## config.mk

```make
export PLATFORM = asap7
export DESIGN_NAME = infix_to_rpn_flat
export DESIGN_NICKNAME = d
export VERILOG_FILES = /design/src/rtl/infix_to_rpn_pkg.sv /design/src/rtl/infix_to_rpn_if.sv /design/src/rtl/infix_to_rpn_op_stack.sv /design/src/rtl/infix_to_rpn.sv /design/src/flat_wrapper.sv
export SDC_FILE = /design/constraint.sdc
export NUM_CORES = 1
export LEC_CHECK = 0
export ABC_CLOCK_PERIOD_IN_PS = 620
export BUFFER_PORTS_ARGS = -buffer_cell BUFx2_ASAP7_75t_R
export CAP_MARGIN = 20
export CORE_MARGIN = 1
export CORE_UTILIZATION = 50
export CORNER = TC
export DETAILED_ROUTE_END_ITERATION = 6
export PLACE_DENSITY = 0.78
export SLEW_MARGIN = 10
export SYNTH_ARGS = -nofsm -noshare
export SYNTH_HDL_FRONTEND = slang
export SYNTH_SLANG_ARGS = --single-unit
export TNS_END_PERCENT = 1
```

## constraint.sdc

```tcl
# times in ps, capacitances in fF
create_clock -name CLK -period 620 [get_ports CLK]
set_input_delay 62 -clock CLK [delete_from_list [all_inputs] [get_ports CLK]]
set_output_delay 62 -clock CLK [all_outputs]
set_load 3 [all_outputs]
```

## src/rtl/infix_to_rpn_pkg.sv

```systemverilog
// Shared definitions for the infix-to-RPN converter.
//   - ASCII token constants for the recognised operators and digits
//   - STACK_DEPTH default for the operator stack
//   - state_e: controller states (IDLE, PROC, END, ERR)
//   - act_e:   the single stack action chosen in a PROC cycle
//   - prec(), is_token(): operator classification helpers
package infix_pkg;

  localparam int unsigned STACK_DEPTH = 16;

  localparam logic [7:0] Ch0    = 8'h30;  // '0'
  localparam logic [7:0] Ch9    = 8'h39;  // '9'
  localparam logic [7:0] ChPlus = 8'h2b;  // '+'
  localparam logic [7:0] ChMin  = 8'h2d;  // '-'
  localparam logic [7:0] ChMul  = 8'h2a;  // '*'
  localparam logic [7:0] ChDiv  = 8'h2f;  // '/'
  localparam logic [7:0] ChLpar = 8'h28;  // '('
  localparam logic [7:0] ChRpar = 8'h29;  // ')'
  localparam logic [7:0] ChEq   = 8'h3d;  // '='

  typedef enum logic [1:0] {
    IDLE = 2'd0,
    PROC = 2'd1,
    END  = 2'd2,
    ERR  = 2'd3
  } state_e;

  typedef enum logic [2:0] {
    ActNone    = 3'd0,
    ActPopEmit = 3'd1,  // pop top and show it on the sign output
    ActPopDrop = 3'd2,  // pop the matching '(' silently
    ActPush    = 3'd3,
    ActEnd     = 3'd4,
    ActErr     = 3'd5
  } act_e;

  // Binary operator precedence; 0 for anything that is not one.
  function automatic logic [1:0] prec(input logic [7:0] c);
    if ((c == ChMul) || (c == ChDiv)) return 2'd2;
    if ((c == ChPlus) || (c == ChMin)) return 2'd1;
    return 2'd0;
  endfunction

  // Non-digit characters that enter the PROC path.
  function automatic logic is_token(input logic [7:0] c);
    return (c == ChPlus) || (c == ChMin) || (c == ChMul) || (c == ChDiv) ||
           (c == ChLpar) || (c == ChRpar) || (c == ChEq);
  endfunction

endpackage

```

## src/rtl/infix_to_rpn_if.sv

```systemverilog
// Character input handshake and postfix output bus of infix_to_rpn.
//   IN_CHAR/IN_STB/IN_READY : infix character stream (accepted when STB && READY)
//   OUT_NUMBER/NUMBER_STB   : postfix operand and its one-cycle strobe
//   OUT_SIGN/SIGN_STB       : postfix operator and its one-cycle strobe
//   BUSY, ERROR             : status
// master = character source / token sink, slave = the converter.
interface infix_to_rpn_if;
  logic [7:0] IN_CHAR;
  logic       IN_STB;
  logic       IN_READY;
  logic [7:0] OUT_NUMBER;
  logic       NUMBER_STB;
  logic [7:0] OUT_SIGN;
  logic       SIGN_STB;
  logic       BUSY;
  logic       ERROR;

  modport master (
    output IN_CHAR, IN_STB,
    input  IN_READY, OUT_NUMBER, NUMBER_STB, OUT_SIGN, SIGN_STB, BUSY, ERROR
  );

  modport slave (
    input  IN_CHAR, IN_STB,
    output IN_READY, OUT_NUMBER, NUMBER_STB, OUT_SIGN, SIGN_STB, BUSY, ERROR
  );
endinterface

```

## src/rtl/infix_to_rpn_op_stack.sv

```systemverilog
// op_stack: 8-bit LIFO holding pending operators and '('.
//   CLK, RST   : clock, synchronous active-high reset (empties the stack)
//   i_push     : write i_data on top (ignored when full)
//   i_pop      : drop the top entry (ignored when empty)
//   i_clear    : empty the stack
//   o_top      : current top entry (0 when empty)
//   o_full, o_empty : occupancy flags
module op_stack #(
  parameter int unsigned DEPTH = 16
) (
  input  logic       CLK,
  input  logic       RST,
  input  logic       i_push,
  input  logic       i_pop,
  input  logic       i_clear,
  input  logic [7:0] i_data,
  output logic [7:0] o_top,
  output logic       o_full,
  output logic       o_empty
);

  localparam int unsigned SpW  = $clog2(DEPTH + 1);
  localparam int unsigned IdxW = (DEPTH > 1) ? $clog2(DEPTH) : 1;
  localparam logic [SpW-1:0] SpOne = SpW'(1);

  logic [7:0]     r_mem [DEPTH];
  logic [SpW-1:0] r_sp;
  logic [IdxW-1:0] w_top_idx;
  logic           w_do_push;
  logic           w_do_pop;

  assign o_full    = (r_sp == SpW'(DEPTH));
  assign o_empty   = (r_sp == '0);
  assign w_do_push = i_push && !o_full;
  assign w_do_pop  = i_pop && !o_empty;
  assign w_top_idx = IdxW'(r_sp - SpOne);
  assign o_top     = o_empty ? 8'h00 : r_mem[w_top_idx];

  always_ff @(posedge CLK) begin
    if (RST || i_clear) begin
      r_sp <= '0;
    end else if (w_do_push) begin
      r_sp <= r_sp + SpOne;
    end else if (w_do_pop) begin
      r_sp <= r_sp - SpOne;
    end
  end

  // Storage needs no reset: entries above the pointer are never read.
  always_ff @(posedge CLK) begin
    if (!RST && !i_clear && w_do_push) begin
      r_mem[IdxW'(r_sp)] <= i_data;
    end
  end

endmodule

```

## src/rtl/infix_to_rpn.sv

```systemverilog
// infix_to_rpn: streaming shunting-yard converter from ASCII infix to postfix.
//   CLK, RST : clock, synchronous active-high reset
//   bus_if   : infix_to_rpn_if.slave
//     IN_CHAR/IN_STB/IN_READY  character input, ready only in IDLE without ERROR
//     OUT_NUMBER/NUMBER_STB    operand output (8-bit, value wraps mod 256)
//     OUT_SIGN/SIGN_STB        operator output as ASCII
//     NUMBER_STB & SIGN_STB together with OUT_SIGN='=' mark end of expression
//     BUSY                     state != IDLE
//     ERROR                    sticky syntax / stack-overflow flag, cleared by RST
module infix_to_rpn
  import infix_pkg::*;
#(
  parameter int unsigned STACK_DEPTH = infix_pkg::STACK_DEPTH
) (
  input logic            CLK,
  input logic            RST,
  infix_to_rpn_if.slave  bus_if
);

  state_e     r_state;
  logic [7:0] r_acc;
  logic       r_have_num;
  logic [7:0] r_pending;
  logic       r_error;
  logic [7:0] r_out_number;
  logic       r_number_stb;
  logic [7:0] r_out_sign;
  logic       r_sign_stb;

  logic       w_in_ready;
  logic       w_accept;
  logic       w_is_digit;
  logic [7:0] w_digit;
  act_e       w_act;
  logic [7:0] w_top;
  logic       w_full;
  logic       w_empty;
  logic       w_push;
  logic       w_pop;
  logic       w_clear;

  assign w_in_ready = (r_state == IDLE) && !r_error;
  assign w_accept   = bus_if.IN_STB && w_in_ready;
  assign w_is_digit = (bus_if.IN_CHAR >= Ch0) && (bus_if.IN_CHAR <= Ch9);
  assign w_digit    = bus_if.IN_CHAR - Ch0;

  // One stack action per PROC cycle, chosen from the pending token and the top.
  always_comb begin
    w_act = ActNone;
    if (r_state == PROC) begin
      if (r_pending == ChLpar) begin
        w_act = w_full ? ActErr : ActPush;
      end else if (r_pending == ChRpar) begin
        if (w_empty)               w_act = ActErr;
        else if (w_top == ChLpar)  w_act = ActPopDrop;
        else                       w_act = ActPopEmit;
      end else if (r_pending == ChEq) begin
        if (w_empty)               w_act = ActEnd;
        else if (w_top == ChLpar)  w_act = ActErr;
        else                       w_act = ActPopEmit;
      end else begin
        // Left-associative: equal precedence pops too; '(' acts as a barrier.
        if (!w_empty && (w_top != ChLpar) && (prec(w_top) >= prec(r_pending))) begin
          w_act = ActPopEmit;
        end else begin
          w_act = w_full ? ActErr : ActPush;
        end
      end
    end
  end

  assign w_push  = (w_act == ActPush);
  assign w_pop   = (w_act == ActPopEmit) || (w_act == ActPopDrop);
  assign w_clear = (r_state == END);

  op_stack #(
    .DEPTH (STACK_DEPTH)
  ) u_op_stack (
    .CLK     (CLK),
    .RST     (RST),
    .i_push  (w_push),
    .i_pop   (w_pop),
    .i_clear (w_clear),
    .i_data  (r_pending),
    .o_top   (w_top),
    .o_full  (w_full),
    .o_empty (w_empty)
  );

  always_ff @(posedge CLK) begin
    if (RST) begin
      r_state      <= IDLE;
      r_acc        <= 8'h00;
      r_have_num   <= 1'b0;
      r_pending    <= 8'h00;
      r_error      <= 1'b0;
      r_out_number <= 8'h00;
      r_number_stb <= 1'b0;
      r_out_sign   <= 8'h00;
      r_sign_stb   <= 1'b0;
    end else begin
      r_number_stb <= 1'b0;
      r_sign_stb   <= 1'b0;
      unique case (r_state)
        IDLE: begin
          if (w_accept) begin
            if (w_is_digit) begin
              r_acc      <= r_acc * 8'd10 + w_digit;
              r_have_num <= 1'b1;
            end else if (is_token(bus_if.IN_CHAR)) begin
              r_pending <= bus_if.IN_CHAR;
              r_state   <= PROC;
              if (r_have_num) begin
                r_out_number <= r_acc;
                r_number_stb <= 1'b1;
              end
              r_acc      <= 8'h00;
              r_have_num <= 1'b0;
            end
          end
        end
        PROC: begin
          case (w_act)
            ActPopEmit: begin
              r_out_sign <= w_top;
              r_sign_stb <= 1'b1;
            end
            ActPopDrop, ActPush: r_state <= IDLE;
            ActEnd: begin
              // Marker is visible while the controller sits in END.
              r_out_sign   <= ChEq;
              r_sign_stb   <= 1'b1;
              r_number_stb <= 1'b1;
              r_state      <= END;
            end
            ActErr: begin
              r_error <= 1'b1;
              r_state <= ERR;
            end
            default: ;
          endcase
        end
        END:  r_state <= IDLE;
        ERR:  r_state <= ERR;
      endcase
    end
  end

  assign bus_if.IN_READY   = w_in_ready;
  assign bus_if.OUT_NUMBER = r_out_number;
  assign bus_if.NUMBER_STB = r_number_stb;
  assign bus_if.OUT_SIGN   = r_out_sign;
  assign bus_if.SIGN_STB   = r_sign_stb;
  assign bus_if.BUSY       = (r_state != IDLE);
  assign bus_if.ERROR      = r_error;

endmodule

```

## src/flat_wrapper.sv

```systemverilog
// flat-port wrapper written by rule: the top's interface ports become plain ports
module infix_to_rpn_flat import infix_pkg::*;
#(
  parameter int unsigned STACK_DEPTH = infix_pkg::STACK_DEPTH
)
  (CLK, RST, bus_if_IN_CHAR, bus_if_IN_STB, bus_if_IN_READY, bus_if_OUT_NUMBER, bus_if_NUMBER_STB, bus_if_OUT_SIGN, bus_if_SIGN_STB, bus_if_BUSY, bus_if_ERROR);
  infix_to_rpn_if bus_if_i ();
  input logic CLK;
  input logic RST;
  input wire logic [$bits(bus_if_i.IN_CHAR)-1:0] bus_if_IN_CHAR;
  input wire logic [$bits(bus_if_i.IN_STB)-1:0] bus_if_IN_STB;
  output wire logic [$bits(bus_if_i.IN_READY)-1:0] bus_if_IN_READY;
  output wire logic [$bits(bus_if_i.OUT_NUMBER)-1:0] bus_if_OUT_NUMBER;
  output wire logic [$bits(bus_if_i.NUMBER_STB)-1:0] bus_if_NUMBER_STB;
  output wire logic [$bits(bus_if_i.OUT_SIGN)-1:0] bus_if_OUT_SIGN;
  output wire logic [$bits(bus_if_i.SIGN_STB)-1:0] bus_if_SIGN_STB;
  output wire logic [$bits(bus_if_i.BUSY)-1:0] bus_if_BUSY;
  output wire logic [$bits(bus_if_i.ERROR)-1:0] bus_if_ERROR;
  assign bus_if_i.IN_CHAR = bus_if_IN_CHAR;
  assign bus_if_i.IN_STB = bus_if_IN_STB;
  assign bus_if_IN_READY = bus_if_i.IN_READY;
  assign bus_if_OUT_NUMBER = bus_if_i.OUT_NUMBER;
  assign bus_if_NUMBER_STB = bus_if_i.NUMBER_STB;
  assign bus_if_OUT_SIGN = bus_if_i.OUT_SIGN;
  assign bus_if_SIGN_STB = bus_if_i.SIGN_STB;
  assign bus_if_BUSY = bus_if_i.BUSY;
  assign bus_if_ERROR = bus_if_i.ERROR;
  infix_to_rpn #(.STACK_DEPTH(STACK_DEPTH)) u_core (.CLK(CLK), .RST(RST), .bus_if(bus_if_i));
endmodule
```

**Word level (Yosys, flattened, before mapping)**

Memories as Yosys holds them, arrays and structs flattened.
Cells that the tools add are included.

- Bitwise operators: 2
- Shift operators: 0
- Order comparisons: 3
- Reductions and logical operators: 41
- Multipliers: 1
- Muxes and demuxes: 70
- $add $sub $neg: 4
- Div/mod/pow operators: 0
- Equality and inequality tests: 33

Operator list:

| kind | number |
|---|---|
| $eq 8x6->1 const B | 19 |
| $mux 2 | 20 |
| $mux 1 | 32 |
| $mux 3 | 9 |
| $mux 8 | 3 |
| $pmux 8 s2 | 1 |
| $logic_or 1x1->1 | 12 |
| $mux 5 | 2 |
| $logic_and 1x1->1 | 9 |
| $add 8x8->8 | 1 |
| $ge 8x6->1 const B | 1 |
| $le 8x6->1 const B | 1 |
| $mul 8x3->7 const B | 1 |
| $ne 8x6->1 const B | 1 |
| $pmux 2 s4 | 1 |
| $reduce_and 4->1 | 2 |
| $reduce_bool 2->1 | 4 |
| $sub 8x6->8 const B | 1 |
| $eq 3x2->1 const B | 2 |
| $eq 3x3->1 const B | 2 |
| $pmux 2 s3 | 1 |
| $reduce_or 2->1 | 3 |
| $add 5x1->5 const B | 1 |
| $eq 5x5->1 const B | 1 |
| 16 further kinds | 24 |

- Memory bits (writable): 128
- Bits in latches: 0
- Logic and storage cells: 165
- Input bits: 11
- Flip-flop bits (word level): 43
- ROM bits: 0
- Memories kept: 1

Memory list:

| name | depth | width | read ports | clocked after memory_dff | write ports | RTL line | source |
|---|---|---|---|---|---|---|---|
| u_core.u_op_stack.r_mem | 16 | 8 | 1 | 0 | 1 | infix_to_rpn_op_stack.sv:26 | `logic [7:0] r_mem [DEPTH];` |

**Depth between registers and ports, before layout**

Gate-level depths: netlist (run 1).
An unclocked memory read counts as a cell.

- Depth after elaboration: 33
- Gate-level depth with buffers: 16
- Mapped depth without buffers: 12

**Hierarchy**

A second synthesis (run 1) with hierarchy kept.

- Cell total of the unflattened synthesis: 1021
- Area total of the unflattened synthesis: 130.418 µm²

By module, submodules not included:

| module | sequential area each (µm²) | area each (µm²) | cells an instance | times used |
|---|---|---|---|---|
| op_stack | 38.783 | 96.811 | 753 | 1 |
| infix_to_rpn | 11.081 | 33.607 | 268 | 1 |

**Least setup slack after synthesis (run 1)**

Ideal clock, no wire load.

- Kind: reg-to-reg
- From: register u_core.u_op_stack.r_sp[0]
- To: register u_core.r_out_sign[2] (netlist: u_core.bus_if.OUT_SIGN[2])
- Path slack: 115.4 ps
- Clock period less this slack: 504.6 ps
- Setup time: 20.2 ps
- Required time: 599.8 ps
- Arrival: 484.4 ps
- Stages on the path, launching flop included: 14
- Cell sequence: DFFHQNx1 BUFx6f AND3x2 XNOR2x2 BUFx2 AND3x1 OA221x2 OR5x1 OA21x2 OR3x1 BUFx3 OR5x1 OA211x2 NOR2x2

- Cells in the longest elaborated chain, start to end: 27
- Elaborated cells on any way between the ends: 50

Ends and longest elaborated chain:

| what | RTL line | source |
|---|---|---|
| from (decl) | infix_to_rpn_op_stack.sv:27 | `logic [SpW-1:0] r_sp;` |
| from (signal assigned) | infix_to_rpn_op_stack.sv:43 | `r_sp <= r_sp + SpOne;` |
| from (signal assigned) | infix_to_rpn_op_stack.sv:45 | `r_sp <= r_sp - SpOne;` |
| $sub 5x1->5 | n/a |  |
| $mem_v2 16x8 | n/a |  |
| $mux 8 | infix_to_rpn_op_stack.sv:37 | `assign o_top = o_empty ? 8'h00 : r_mem[w_top_idx];` |
| $eq 8x6->1 | infix_to_rpn_pkg.sv:40 | `if ((c == ChPlus) \|\| (c == ChMin)) return 2'd1;` |
| $logic_or 1x1->1 | infix_to_rpn_pkg.sv:40 |  |
| $mux 1 (2 in series) | infix_to_rpn_pkg.sv:40 |  |
| $mux 1 | infix_to_rpn.sv:57 | `end else if (r_pending == ChEq) begin` |
| $mux 1 | infix_to_rpn.sv:53 | `end else if (r_pending == ChRpar) begin` |
| (+10 left out) | n/a |  |
| $mux 3 | infix_to_rpn.sv:63 | `if (!w_empty && (w_top != ChLpar) && (prec(w_top) >= prec(r_pending))) begin` |
| $mux 3 | infix_to_rpn.sv:57 |  |
| $mux 3 | infix_to_rpn.sv:53 |  |
| $mux 3 | infix_to_rpn.sv:51 | `if (r_pending == ChLpar) begin` |
| $mux 3 | infix_to_rpn.sv:50 | `if (r_state == PROC) begin` |
| $eq 3x3->1 / $eq 3x1->1 (equally long branches) | infix_to_rpn.sv:123 | `case (w_act)` |
| $reduce_bool 2->1 (no line) | n/a |  |
| $reduce_and 2->1 (no line) | n/a |  |
| to (signal assigned) | infix_to_rpn.sv:125 | `r_out_sign <= w_top;` |
| to (signal assigned) | infix_to_rpn.sv:131 | `r_out_sign <= ChEq;` |
| to (decl) | infix_to_rpn.sv:27 | `logic [7:0] r_out_sign;` |

Several ways; a longest one is shown, not always the timed one. The select of a mux whose other input is x is not followed.
A chain may end at the register's enable or synchronous reset.

**Worst setup path in the final report (run 1)**

- From: register u_core.u_op_stack.r_sp[0]
- To: memory u_core.u_op_stack.r_mem[0][6]

- Cells in the longest elaborated chain, start to end: 29
- Elaborated cells on any way between the ends: 51

Ends and longest elaborated chain:

| what | RTL line | source |
|---|---|---|
| $sub 5x1->5 | n/a |  |
| $mem_v2 16x8 | n/a |  |
| $mux 8 | infix_to_rpn_op_stack.sv:37 |  |
| $eq 8x6->1 | infix_to_rpn_pkg.sv:40 |  |
| $logic_or 1x1->1 | infix_to_rpn_pkg.sv:40 |  |
| $mux 1 (2 in series) | infix_to_rpn_pkg.sv:40 |  |
| $mux 1 | infix_to_rpn.sv:57 |  |
| $mux 1 | infix_to_rpn.sv:53 |  |
| (+12 left out) | n/a |  |
| $mux 3 | infix_to_rpn.sv:53 |  |
| $mux 3 | infix_to_rpn.sv:51 |  |
| $mux 3 | infix_to_rpn.sv:50 |  |
| $eq 3x2->1 | infix_to_rpn.sv:72 | `assign w_push = (w_act == ActPush);` |
| $logic_and 1x1->1 | infix_to_rpn_op_stack.sv:34 | `assign w_do_push = i_push && !o_full;` |
| $logic_and 1x1->1 | infix_to_rpn_op_stack.sv:51 | `if (!RST && !i_clear && w_do_push) begin` |
| $mux 1 | infix_to_rpn_op_stack.sv:51 |  |
| $mux 1 (not written as such) | infix_to_rpn_op_stack.sv:52 | `r_mem[IdxW'(r_sp)] <= i_data;` |
| to (decl) | infix_to_rpn_op_stack.sv:26 |  |

Several ways; a longest one is shown, not always the timed one. The select of a mux whose other input is x is not followed.

==> metrics.txt, run 1 <==
Initial DRC Count=271; first-pass GRT wire length=4170 µm; total gr overflow=0; drt drc=0; post-route cell area=143 µm²; total track usage=under 10%; DP HPWL=1870 µm; crit-path cells=BUFx3, AND4x2, NAND2x2, AND2x4, AO33x2, AOI211x1, AND4x1, AOI211x1, OA31x2, BUFx6f, NAND3x1, OA21x2; Critical Setup Path Class=flip-flop to flip-flop; Worst Path Arrival=668 ps; count leader, synth=DFFHQNx1; flops & latches, synth=171; Final Hold Fails=0; die height=about 18 µm; leakage power=151 nW; Final Skew=6.38 ps; synthesized instance count=around 1,100; slowest CP cell=DFFHQNx1; core region area=approximately 270 µm²; Synth top cells by count=DFFHQNx1 (171), NAND2x1 (129), OA21x2 (119); ys flop type=DFFHQNx1; worst vdd ir=2.48 mV; drt wl/cell=between 2 and 2.5 µm; total wire length=~2700 µm; Hold Crit Start=RST; largest net degree at the start of global routing=66; Final min period=597 ps; Hold-fix buffers, CTS=0; Setup Fix Bufs, Post-CTS=0; Pwr Total=0.703 mW; f_max=1680 MHz; clock slew at reported path FFs=18 ps; Critical Path End Type=flip-flop; Clk Latency, worst-skew pair=87 ps; htree depth=4; max_slew headroom=48.9%; syn_nets=1,071; Synth area leader=DFFHQNx1; post-synthesis cell type count=43; via count=9,333; Area contributors post-synth=DFFHQNx1 (37%), OA21x2 (9.0%), NAND2x1 (8.4%); Die Span X=around 18 µm; CP max FO=20; Worst-Margin Slew=163 ps; sequential area share after synthesis=between 30% and 40%; Clock Path Buffers=2; Max Cap Viol=0; CP Launch Type=flip-flop; vias in the first global route=8,080; pwr dens=4920 nW/µm²; CP bufs+invs=2; slowest cell delay on critical path=79 ps; fraction of registers with async set/reset=0%; area post-placement=136 µm²; yosys warns=1; share of cells above drive strength 1=between 30% and 40%; Setup crit start=u_core.u_op_stack.r_sp[0]; Data required, critical path=691 ps; Hold Crit Class=input port to flip-flop; standard-cell row count=60; Sum Neg Setup Slack=0 ps; max-slew violation count=0; reg2reg start=u_core.u_op_stack.r_sp[0]; Final ANT Viol Nets=0; CTS Root Cell=BUFx4; final setup violating endpoints=0; dpl cells=around 1,200; CTS tree=done; status=finished clean; CTS Sinks=171; die footprint=between 300 and 400 µm²; DRT Pass-1 Iters=4; Top Ports=32; crit share post-route=96.3%; post-CTS sizing=0; synthesized cell area=about 130 µm²; RSZ-0062 raised after global routing=false; synthesized area per cell=0.127 µm²; gpl congestion=0.608; Core Util, Final=53.9%; Port Buffers=31; crit-path leading delay family=simple AND/OR/NAND/NOR gates; Final #Nets=between 1,000 and 1,500; Area growth syn-to-layout=6.31%; post-DR vias/cell=slightly below 8; Crit path top cell by count=AOI211x1; Post-Layout Cell Count=1,188; starting density of the core=50.7%; diode count=0; Yosys top cell area share=37.1%; TritonCTS Buffers=17
## placed cells by master (no fill, tap or decap), drive strengths merged, types with 6 or more instances in the layout
cell type  count
AND2          28
AND3          66
AND4           9
AO21          72
AO221          6
AOI21         37
AOI211         8
BUF           79
DFFHQN       171
INV          117
NAND2        137
NOR2          28
OA21         119
OA211         70
OAI22         12
OR2            8
OR3           32
OR4            7
XNOR2         19
XOR2           7
## cell families (layout without fill, tap and decap cells)
group           count (synthesis)  in the layout  share of synthesized area, %
compound gates                338            338                          27.8
simple gates                  327            327                          22.6
buf+inv                       187            200                          8.51
flops                         171            171                          37.1
xor+xnor                       26             26                          3.13
fa+ha+maj                       6              6                         0.857
## area by class of cell
| type | count | area (µm²) |
|---|---|---|
| Fill cell | 1281 | 122 |
| Multi-Input combinational cell | 697 | 73.0 |
| Sequential cell | 171 | 49.9 |
| Clock buffer | 23 | 4.93 |
| Inverter | 112 | 4.90 |
| Timing Repair Buffer | 56 | 4.68 |
| Tap cell | 120 | 3.50 |
| Clock inverter | 9 | 1.87 |
## power by group
group          internal (mW)  switching (mW)  total (mW)
combinational         0.0232          0.0253      0.0487
clock                  0.177           0.138       0.315
sequential             0.335         0.00456       0.339
total                  0.535           0.168       0.703
## state kept, by name, summed over array words and instances, names as in the netlist
| register | flops |
|---|---|
| u_core.r_state | 2 |
| u_core.u_op_stack.r_sp | 5 |
| u_core.r_have_num | 1 |
| u_core.r_acc | 8 |
| u_core.bus_if.ERROR | 1 |
| u_core.u_op_stack.r_mem | 128 |
| u_core.r_pending | 8 |
| u_core.bus_if.OUT_NUMBER | 8 |
| u_core.bus_if.OUT_SIGN | 8 |
| u_core.bus_if.SIGN_STB | 1 |
| u_core.bus_if.NUMBER_STB | 1 |
## worst paths after layout
path / endpoint / slack [ps] / cells after the start
worst min-delay path: u_core.bus_if.OUT_SIGN[4] / 5 / 2
worst max-delay path: u_core.u_op_stack.r_mem[0][6] / 23 / 12
worst min register to register: u_core.u_op_stack.r_mem[1][2] / 52 / 1
worst max register to register: u_core.u_op_stack.r_mem[0][6] / 23 / 12
## layer usage
metal,routed length (µm),global-route usage (%),up-vias
M1,-,-,3583
M2,1030,23.7,5090
M3,1320,19.0,613
M4,281,1.66,47
M5,44,1.83,0
M6,0,0,0
M7,0,0,-
## through the flow
step | hold slack [ps] | setup slack [ps]
finish | 4.78 | 23.1
global route | 3.82 | 2.46
CTS | 4.41 | 32.2
detailed placement | 53.1 | 32.9
global placement | 53.0 | 34.8
floorplan | 51.5 | 115
(Power assumes the default switching activity.)
==> run 2: changes to the inputs <==
--- a/config.mk
+++ b/config.mk
@@ -11,6 +11,7 @@
 export CORE_MARGIN = 1
 export CORE_UTILIZATION = 50
 export CORNER = TC
+export CTS_BUF_LIST = BUFx2_ASAP7_75t_R
 export DETAILED_ROUTE_END_ITERATION = 6
 export PLACE_DENSITY = 0.78
 export SLEW_MARGIN = 10
==> metrics.txt, run 2 (synthesis gave the netlist of run 1 again) <==
die footprint=338 µm² (unchanged); Clock Path Buffers=2 (unchanged); largest net degree at the start of global routing=66 (unchanged); Max Cap Viol=0 (unchanged); max_slew headroom=49.0% (about the same); Critical Setup Path Class=flip-flop to flip-flop; Final Hold Fails=0 (unchanged); Final ANT Viol Nets=0 (unchanged); max-slew violation count=0 (unchanged); Clk Latency, worst-skew pair=92 ps (+6 ps); register bank with the most flops=u_core.u_op_stack.r_mem; f_max=1660 MHz (-0.65%); Top Ports=32 (unchanged); TritonCTS Buffers=17 (unchanged); Hold Crit Class=input port to flip-flop; Initial DRC Count=313 (+15%); Setup WS post-layout=19.2 ps (-3.93 ps); Die Span X=18.4 µm (unchanged); Final Skew=10.6 ps (+4.18 ps); Worst Path Arrival=676 ps (+8 ps); r2r worst-path depth=14 (+2); DRT Pass-1 Iters=4 (unchanged); Final #Nets=1,073 (+0.19%); starting density of the core=50.7% (unchanged); total gr overflow=0 (unchanged); Worst-Margin Slew=163 ps (-0.130 ps); CP Launch Type=flip-flop; final setup violating endpoints=0 (unchanged); drt drc=0 (unchanged); crit-path leading delay family=simple AND/OR/NAND/NOR gates; slowest cell delay on critical path=80 ps (about the same); clock slew at reported path FFs=48 ps (+30 ps); RSZ-0062 raised after global routing=false; Area growth syn-to-layout=4.14%; core region area=265 µm² (unchanged); Filler cells=1,320 (+3.0%); status=finished clean; share of cells above drive strength 1=34.2% (+0.40 points); commonest cells after routing, fill and taps aside=DFFHQNx1 (169), NAND2x1 (128), OA21x2 (119); Final min period=601 ps (+3.93 ps); CTS Root Cell=BUFx2; CP bufs+invs=3 (+1); slowest CP cell=DFFHQNx3; DP HPWL=1870 µm (unchanged); via count=9,329 (-0.043%); most common cell after layout, fill and taps aside=DFFHQNx1; Data required, critical path=695 ps (+4 ps); worst vdd ir=1.82 mV (-27%); crit share post-route=96.9% (+0.63 points); CP max FO=65 (+230%); post-DR vias/cell=7.84 (-0.21%); vias in the first global route=8,057 (-0.28%); Critical Path End Type=flip-flop; crit-path cells=BUFx10, AND4x2, NAND2x2, AND2x4, AO33x2, AOI211x1, AND4x1, OA21x2, OA31x2, BUFx6f, BUFx3, NAND2x2, NAND2x1, OA21x2; total wire length=2660 µm (-0.89%); cell depth of the worst hold path=3 (+1); Pwr Total=0.558 mW (-21%); first-pass GRT wire length=4140 µm (-0.77%); pwr dens=3990 nW/µm² (-19%); Levels on crit path=14 (+2); total track usage=9.39% (-0.097 points); leakage power=145 nW (-3.6%); standard-cell row count=60 (unchanged); Port Buffers=31 (unchanged); gpl congestion=0.608 (unchanged); CTS tree=done; diode count=0 (unchanged); die height=18.4 µm (unchanged); Sum Neg Setup Slack=0 ps (unchanged); drt wl/cell=2.23 µm (-1.1%); CTS Sinks=171 (unchanged); pre-CTS WS=32.9 ps (unchanged); htree depth=4 (unchanged); Largest register FFs=128 (unchanged)
run 2: per-layer routing:
metal | part of all wire (%) | track usage, % | vias to the layer above | wire length (µm)
M2 | 39 | 23.5 | 5100 | 1030
M4 | 11 | 1.69 | 51 | 282
M5 | 1.5 | 1.83 | 0 | 41
M7 | 0 | 0 | - | 0
M6 | 0 | 0 | 0 | 0
M1 | - | - | 3586 | -
M3 | 49 | 18.7 | 592 | 1300
run 2: layout make-up:
class / instances / area, µm² / area share (%)
multi-input cells: 697 / 73.2 / 52.4
well taps: 120 / 3.50 / 2.50
repair buffers: 58 / 4.83 / 3.45
flip-flops and latches: 171 / 49.9 / 35.7
clock inverters: 14 / 2.22 / 1.58
inverters: 112 / 4.90 / 3.50
clock buffers: 18 / 1.31 / 0.938
run 2: tightest hold or removal path: cells and delay by family:
kind / cells / cell delay [ps]
simple gates: 1 / 15
buf+inv: 2 / 43
run 2: stage by stage:
step / cells / hold WS (ps) / cell area (µm²) / util, %
floorplan: 1055 / 51.5 / 134 / -
global route: 1190 / 3.72 / 140 / 52.8
detailed placement: 1156 / 53.1 / 136 / 51.3
CTS: 1189 / 1.03 / 140 / 52.7
global placement: 1156 / 53.0 / 136 / 51.3
finish: 1190 / 8.97 / 140 / 52.8
run 2: timing repair:
item | 4_1_cts | 5_1_grt
gates resized for setup | 0 | 3
setup endpoints to repair | 0 | 6
hold buffers | 1 | 1
endpoints found under the hold margin | 4 | 1
setup buffers | 0 | 0
run 2: power breakdown:
| part | internal (mW) | total, mW | switching [mW] |
|---|---|---|---|
| Clock | 0.0430 | 0.173 | 0.129 |
| Sequential | 0.331 | 0.336 | 0.00456 |
| Combinational | 0.0234 | 0.0490 | 0.0255 |
| Total | 0.398 | 0.558 | 0.160 |
run 2: final timing paths:
check	slack, ps	to	from
max	19	u_core.u_op_stack.r_mem[2][7]	u_core.u_op_stack.r_sp[1]
min reg2reg	51	u_core.u_op_stack.r_mem[1][2]	u_core.u_op_stack.r_mem[1][2]
min	9	u_core.bus_if.OUT_SIGN[2]	RST
max reg2reg	19	u_core.u_op_stack.r_mem[2][7]	u_core.u_op_stack.r_sp[1]
